**config.mk**
```make
export PLATFORM = asap7
export DESIGN_NAME = stopwatch_ctrl_flat
export DESIGN_NICKNAME = d
export VERILOG_FILES = /design/src/rtl/stopwatch_pkg.sv /design/src/rtl/stopwatch_ctrl_if.sv /design/src/rtl/stopwatch_ctrl_tick_gen.sv /design/src/rtl/stopwatch_ctrl.sv /design/src/flat_wrapper.sv
export SDC_FILE = /design/constraint.sdc
export NUM_CORES = 1
export LEC_CHECK = 0
export BUFFER_PORTS_ARGS = -buffer_cell BUFx4_ASAP7_75t_R
export CAP_MARGIN = 40
export CORE_UTILIZATION = 40
export CORNER = WC
export CTS_CLUSTER_DIAMETER = 50
export DETAILED_ROUTE_END_ITERATION = 8
export SYNTH_ARGS = -nofsm -noshare
export SYNTH_HDL_FRONTEND = slang
export SYNTH_SLANG_ARGS = --single-unit
```
**constraint.sdc**
```tcl
# times in ps, capacitances in fF
create_clock -name clk -period 920 [get_ports clk]
set_input_delay 46 -clock clk [delete_from_list [all_inputs] [get_ports clk]]
set_output_delay 46 -clock clk [all_outputs]
set_load 2 [all_outputs]
```
**src/rtl/stopwatch_pkg.sv**
```systemverilog
// Shared types and constants for the stopwatch sequencing controller.
// Contents: FSM state encoding, seconds bus width, default saturation value,
// and a helper that tells whether a state advances the count.
package stopwatch_pkg;

   localparam int SECONDS_W       = 13;
   localparam int MAX_SECONDS_DEF = 5999;

   typedef enum logic [2:0] {
      IDLE,
      RUN,
      PAUSE,
      LAP,
      FULL
   } sw_state_t;

   function automatic logic is_counting(sw_state_t st);
      return (st == RUN) || (st == LAP);
   endfunction

endpackage

```
**src/rtl/stopwatch_ctrl_if.sv**
```systemverilog
// Button-pulse and display-status bundle for the stopwatch controller.
// Signals:
//   start_stop_i, clear_i, lap_i    single-cycle debounced button pulses
//   seconds_o                       seconds value for the MM:SS digit parser
//   running_o, lap_hold_o, full_o   status flags
// Modports: master = button/display side, slave = stopwatch_ctrl.
interface stopwatch_ctrl_if;
   import stopwatch_pkg::*;

   logic                 start_stop_i;
   logic                 clear_i;
   logic                 lap_i;
   logic [SECONDS_W-1:0] seconds_o;
   logic                 running_o;
   logic                 lap_hold_o;
   logic                 full_o;

   modport master (
      output start_stop_i, clear_i, lap_i,
      input  seconds_o, running_o, lap_hold_o, full_o
   );

   modport slave (
      input  start_stop_i, clear_i, lap_i,
      output seconds_o, running_o, lap_hold_o, full_o
   );

endinterface

```
**src/rtl/stopwatch_ctrl_tick_gen.sv**
```systemverilog
// Prescaler producing a one-cycle tick every TICK_DIV enabled cycles.
// The phase is held while disabled so pause/resume keeps second length exact.
// Ports:
//   clk, reset_n   system clock, async active-low reset
//   enable_i       prescaler advances while high
//   clear_i        zeroes the prescaler (overrides enable_i)
//   tick_o         high for the enabled cycle in which the prescaler wraps
module tick_gen #(
   parameter int TICK_DIV = 50_000_000
) (
   input  logic clk,
   input  logic reset_n,
   input  logic enable_i,
   input  logic clear_i,
   output logic tick_o
);

   localparam int              PRE_W = (TICK_DIV > 2) ? $clog2(TICK_DIV) : 1;
   localparam logic [PRE_W-1:0] LAST = PRE_W'(TICK_DIV - 1);

   logic [PRE_W-1:0] prescaler;

   assign tick_o = enable_i && (prescaler == LAST);

   always_ff @(posedge clk or negedge reset_n) begin
      if (!reset_n) begin
         prescaler <= '0;
      end else if (clear_i) begin
         prescaler <= '0;
      end else if (enable_i) begin
         if (prescaler == LAST) begin
            prescaler <= '0;
         end else begin
            prescaler <= prescaler + PRE_W'(1);
         end
      end
   end

endmodule

```
**src/rtl/stopwatch_ctrl.sv**
```systemverilog
// Stopwatch sequencing controller: elapsed-seconds counter with run, pause,
// lap freeze and saturation, feeding the MM:SS digit parser.
// Ports:
//   clk, reset_n   system clock, async active-low reset
//   sw             button pulses in, seconds value and status flags out
//
// state | meaning
// ------+--------------------------------------------------------------
// IDLE  | count at zero, waiting for start
// RUN   | counting, live value displayed
// PAUSE | count and prescaler phase held
// LAP   | counting, display frozen at lap_value
// FULL  | count saturated at MAX_SECONDS, only clear leaves
module stopwatch_ctrl
   import stopwatch_pkg::*;
#(
   parameter int TICK_DIV    = 50_000_000,
   parameter int MAX_SECONDS = MAX_SECONDS_DEF
) (
   input  logic       clk,
   input  logic       reset_n,
   stopwatch_ctrl_if.slave sw
);

   localparam logic [SECONDS_W-1:0] MAX_C  = SECONDS_W'(MAX_SECONDS);
   localparam logic [SECONDS_W-1:0] LAST_C = SECONDS_W'(MAX_SECONDS - 1);

   sw_state_t            state;
   sw_state_t            state_nxt;
   logic [SECONDS_W-1:0] count;
   logic [SECONDS_W-1:0] lap_value;
   logic                 tick;
   logic                 counting;
   logic                 reach_full;
   logic                 lap_capture;

   assign counting = is_counting(state);

   tick_gen #(.TICK_DIV(TICK_DIV)) u_tick_gen (
      .clk      (clk),
      .reset_n  (reset_n),
      .enable_i (counting),
      .clear_i  (sw.clear_i),
      .tick_o   (tick)
   );

   // Saturation takes precedence over start/stop and lap in the same cycle.
   assign reach_full = tick && (count == LAST_C);

   always_comb begin
      state_nxt   = state;
      lap_capture = 1'b0;
      if (sw.clear_i) begin
         state_nxt = IDLE;
      end else begin
         case (state)
            IDLE: begin
               if (sw.start_stop_i) state_nxt = RUN;
            end
            RUN: begin
               if (reach_full) begin
                  state_nxt = FULL;
               end else if (sw.start_stop_i) begin
                  state_nxt = PAUSE;
               end else if (sw.lap_i) begin
                  state_nxt   = LAP;
                  lap_capture = 1'b1;
               end
            end
            LAP: begin
               if (reach_full) begin
                  state_nxt = FULL;
               end else if (sw.start_stop_i) begin
                  state_nxt = PAUSE;
               end else if (sw.lap_i) begin
                  state_nxt = RUN;
               end
            end
            PAUSE: begin
               if (sw.start_stop_i) state_nxt = RUN;
            end
            FULL:    state_nxt = FULL;
            default: state_nxt = IDLE;
         endcase
      end
   end

   always_ff @(posedge clk or negedge reset_n) begin
      if (!reset_n) begin
         state <= IDLE;
      end else begin
         state <= state_nxt;
      end
   end

   always_ff @(posedge clk or negedge reset_n) begin
      if (!reset_n) begin
         count <= '0;
      end else if (sw.clear_i) begin
         count <= '0;
      end else if (tick && (count < MAX_C)) begin
         count <= count + SECONDS_W'(1);
      end
   end

   // Captures the pre-increment count when a tick lands in the lap cycle.
   always_ff @(posedge clk or negedge reset_n) begin
      if (!reset_n) begin
         lap_value <= '0;
      end else if (sw.clear_i) begin
         lap_value <= '0;
      end else if (lap_capture) begin
         lap_value <= count;
      end
   end

   assign sw.running_o  = counting;
   assign sw.lap_hold_o = (state == LAP);
   assign sw.full_o     = (state == FULL);
   assign sw.seconds_o  = (state == LAP) ? lap_value : count;

endmodule

```
**src/flat_wrapper.sv**
```systemverilog
// flat-port wrapper written by rule: the top's interface ports become plain ports
module stopwatch_ctrl_flat import stopwatch_pkg::*;
#(
   parameter int TICK_DIV    = 50_000_000,
   parameter int MAX_SECONDS = MAX_SECONDS_DEF
)
  (clk, reset_n, sw_start_stop_i, sw_clear_i, sw_lap_i, sw_seconds_o, sw_running_o, sw_lap_hold_o, sw_full_o);
  stopwatch_ctrl_if sw_i ();
  input  logic clk;
  input  logic reset_n;
  input wire logic [$bits(sw_i.start_stop_i)-1:0] sw_start_stop_i;
  input wire logic [$bits(sw_i.clear_i)-1:0] sw_clear_i;
  input wire logic [$bits(sw_i.lap_i)-1:0] sw_lap_i;
  output wire logic [$bits(sw_i.seconds_o)-1:0] sw_seconds_o;
  output wire logic [$bits(sw_i.running_o)-1:0] sw_running_o;
  output wire logic [$bits(sw_i.lap_hold_o)-1:0] sw_lap_hold_o;
  output wire logic [$bits(sw_i.full_o)-1:0] sw_full_o;
  assign sw_i.start_stop_i = sw_start_stop_i;
  assign sw_i.clear_i = sw_clear_i;
  assign sw_i.lap_i = sw_lap_i;
  assign sw_seconds_o = sw_i.seconds_o;
  assign sw_running_o = sw_i.running_o;
  assign sw_lap_hold_o = sw_i.lap_hold_o;
  assign sw_full_o = sw_i.full_o;
  stopwatch_ctrl #(.TICK_DIV(TICK_DIV), .MAX_SECONDS(MAX_SECONDS)) u_core (.clk(clk), .reset_n(reset_n), .sw(sw_i));
endmodule
```
==> Implementation_results.wiki <==
{| class="wikitable"
! Metric !! Value
|-
| Leading cell types in the layout, fill and taps excluded || 55 x DFFASRHQNx1_ASAP7_75t_R, 55 x TIEHIx1_ASAP7_75t_R, 48 x NAND2x1_ASAP7_75t_R, 28 x AND3x1_ASAP7_75t_R, 26 x OR3x1_ASAP7_75t_R
|-
| Share of layout cells above drive strength 1 || 25.4%
|-
| Sort of element at the start of the critical path || flop
|-
| Fraction of the mapped netlist area in adder cells || 0%
|-
| Post-detailed-placement half-perimeter wirelength || 556 µm
|-
| Global-route wire length before repair || 1320 µm
|-
| CTS H-tree depth || 2
|-
| Hold Worst Slack || 11.1 ps
|-
| Worst Path Required || 980 ps
|-
| Maximum number of pins on one net before global-route repair || 56
|-
| Crit path cell chain || OR5x1 -> OR3x1 -> OR4x1 -> OAI21x1 -> BUFx2 -> OA211x2
|-
| IO Count || 21
|-
| Area share of the largest cell type after synthesis || 45.2%
|-
| Classification of the worst setup path || flop to flop
|-
| Inserted Diodes || 0
|-
| Post-DR wirelength/cell || 1.73 µm
|-
| Clock Power Share || 42.4%
|-
| Post-CTS repair timing setup buffer count || 0
|-
| Post-route setup slack || 334 ps
|-
| Dominant cell type by area after synthesis || DFFASRHQNx1_ASAP7_75t_R
|-
| First element of the critical path || u_core.u_tick_gen.prescaler[21]
|-
| Total overflow reported by the global router || 0
|-
| Sequential fraction of design power || 43.3%
|-
| Number of synthesized register bits || 55
|-
| Placed instance area || 50.3 µm²
|-
| Effective utilization at floorplan || 41.0%
|-
| VDD IR-drop max || 0.000675 V
|-
| Sw frac || 32.4%
|-
| Netlist Area Pre-Place || 46.2 µm²
|-
| Warning count from the yosys run || 1
|-
| Dominant combinational cell family by area after synthesis || simple AND/OR/NAND/NOR gates
|-
| Aggregate negative setup slack || 0 ps
|-
| Sink Count || 55
|-
| Data arrival time at the worst-slack endpoint || 646 ps
|-
| Power Density || 1460 mW/mm²
|-
| Post-synthesis to final-layout area growth || 11.3%
|-
| Number of endpoints failing setup at the final stage || 0
|-
| Synthesized area per cell || 0.142 µm²
|-
| Relative slew margins || 37.5%
|-
| Path category of the worst min-delay check || input pin to async pin
|-
| Number of design-rule violations left by the first detailed-router iteration || 75
|-
| Cell type of the slowest stage on the worst timing path || DFFASRHQNx1_ASAP7_75t_R
|-
| Post-layout util || 45.6%
|-
| Number of buffers between clock root and the deepest sink || 2
|-
| Unique cell type count in the Yosys netlist || 25
|-
| Clock latency reported for the late side of the worst-skew pair || 87 ps
|-
| Compound-gate portion of the synthesized area || 13.2%
|-
| Global-route track usage on M4 || 1.42%
|-
| Number of fill cells in the layout || 587
|-
| Max-cap check violation count || 0
|-
| M3 routing resource usage after global routing || 12.4%
|-
| Inserted Clock Buffers || 5
|-
| Hold Vio Cnt, Final || 0
|-
| Worst reg2reg startpoint || u_core.u_tick_gen.prescaler[21]
|-
| Final worst clock skew || 8.25 ps
|-
| Pins Over Slew Limit || 0
|-
| M2 Resource Use GR || 14.1%
|-
| Combined global-route utilization of all metal layers || 6.07%
|-
| Peak fanout along the critical path || 26
|-
| DRC violations left || 0
|-
| Xor/xnor share of the synthesized area || 3.13%
|-
| Synthesized-area fraction occupied by and/or/nand/nor cells || 30.2%
|-
| Overall routed net length || 796 µm
|-
| NetSw || 0.0243 mW
|-
| Place WS || 344 ps
|-
| Row count || 39
|-
| Routability cong. || 0.543
|-
| Die boundary width || 12.7 µm
|-
| Number of global-route vias before repair || 2,765
|-
| CTS tree || built
|-
| CP max stage delay || 124 ps
|-
| Number of hold buffers added after CTS || 2
|-
| Number of input and output port buffers inserted || 20
|-
| Avg Vias per Cell || 6.68
|-
| Logic pwr share || 14.2%
|-
| Clock-pin transition on the worst setup and hold timing paths || 45 ps
|-
| Leakage || 542 nW
|-
| Routed vias || 3,071
|-
| Ranking of synthesized cells by area || DFFASRHQNx1_ASAP7_75t_R 45%, NAND2x1_ASAP7_75t_R 9.1%, AND3x1_ASAP7_75t_R 5.3%, OR3x1_ASAP7_75t_R 4.9%, OA211x2_ASAP7_75t_R 4.5%
|-
| Area of all placed cells without fillers || 51.4 µm²
|-
| Floorplan Core Area || 113 µm²
|-
| Number of iterations in the first detailed-routing pass || 3
|-
| Share of synthesized area occupied by flip-flops and latches || 45.2%
|-
| RSZ-0062 raised after global routing || false
|-
| Die extent in y || 12.7 µm
|-
| Die area || 162 µm²
|-
| Worst Reg-to-Reg Cells || 6
|-
| Maximum frequency from static timing analysis || 1710 MHz
|-
| Most used routing layer in global routing || M2
|-
| Number of cells upsized or downsized after cts || 0
|-
| CTS Root Cell || BUFx4_ASAP7_75t_R
|-
| Crit path time final || 586 ps
|-
| Gate count after technology mapping || 325
|-
| Number of nets in the finished design || 386
|-
| Number of antenna-violating nets in the routed design || 0
|-
| Part of the cycle the worst path needs || 63.7%
|-
| Actual slew at the worst max-slew pin || 200 ps
|-
| Run status || finished clean
|-
| Endpoint class of the critical path || flop
|-
| Cell-internal power || 0.0501 mW
|}
worst max-delay path: cells and delay by family (launching register included):
family / cells / cell delay [ps]
buf+inv: 1 / 96
simple gates: 3 / 234
compound gates: 2 / 95
flops: 1 / 124
metal layers:
layer  share of wire, %  routed length, µm
M6                    0                  0
M2                   41                328
M3                   51                405
M4                  5.8                 46
M5                  2.0                 16
M7                    0                  0
power by group through the flow:
stage	combinational [mW]	sequential (mW)	clock, mW
5_1_grt	0.0114	0.0325	0.0345
3_3_place_gp	0.0106	0.0335	0
2_1_floorplan	0.00834	0.0334	0
4_1_cts	0.0107	0.0325	0.0326
6_report	0.0106	0.0325	0.0318
3_5_place_dp	0.0106	0.0335	0
Yosys cell counts, drive strengths merged:
master / number
AOI211: 1
DFFASRHQN: 55
INV: 23
AO21: 1
AO32: 1
OR3: 26
OR5: 8
XNOR2: 4
AND2: 11
AND3: 28
AOI21: 3
OR2: 7
NAND2: 48
NOR2: 4
OAI21: 11
OA211: 18
AND4: 1
BUF: 30
XOR2: 5
OA21: 18
TIEHI: 1
OR4: 20
AO221: 1
final cells by class:
type                            count  area (µm²)  area share [%]
Inverter                           23        1.02            1.99
Clock inverter                      1      0.0729           0.142
Multi-Input combinational cell    216        21.5            41.8
Sequential cell                    55        20.8            40.6
Tie cell                           55        2.41            4.68
Timing Repair Buffer               25        2.41            4.68
Clock buffer                        7       0.889            1.73
Tap cell                           78        2.27            4.43
through the flow:
stage | std cells | total power, mW
final | 460 | 0.0749
after CTS | 460 | 0.0758
after floorplan | 379 | 0.0417
after detailed placement | 450 | 0.0441
after global routing | 460 | 0.0783
after global placement | 450 | 0.0441
state kept, by name, indices dropped and copies added, names as in the netlist:
register                     cells
u_core.state                     3
u_core.u_tick_gen.prescaler     26
u_core.count                    13
u_core.lap_value                13
kinds of logic (layout without fill, tap and decap cells):
| logic type | after synthesis | after routing |
|---|---|---|
| other | 1 | 55 |
| and+or+nand+nor | 153 | 153 |
| xor gates and xnor gates | 9 | 9 |
| AOI/OAI and AO/OA | 54 | 54 |
| buffers and inverters | 53 | 56 |
| DFF | 55 | 55 |
worst paths after layout:
path,to,slack (ps)
setup reg to reg,u_core.lap_value[11],334
min in group clk,u_core.count[12],11
hold reg to reg,u_core.count[12],97
max in group asynchronous,u_core.u_tick_gen.prescaler[13],849
hold / removal,u_core.lap_value[10],11
setup / recovery,u_core.lap_value[11],334
Note: power is estimated with default switching activity, not from simulation.
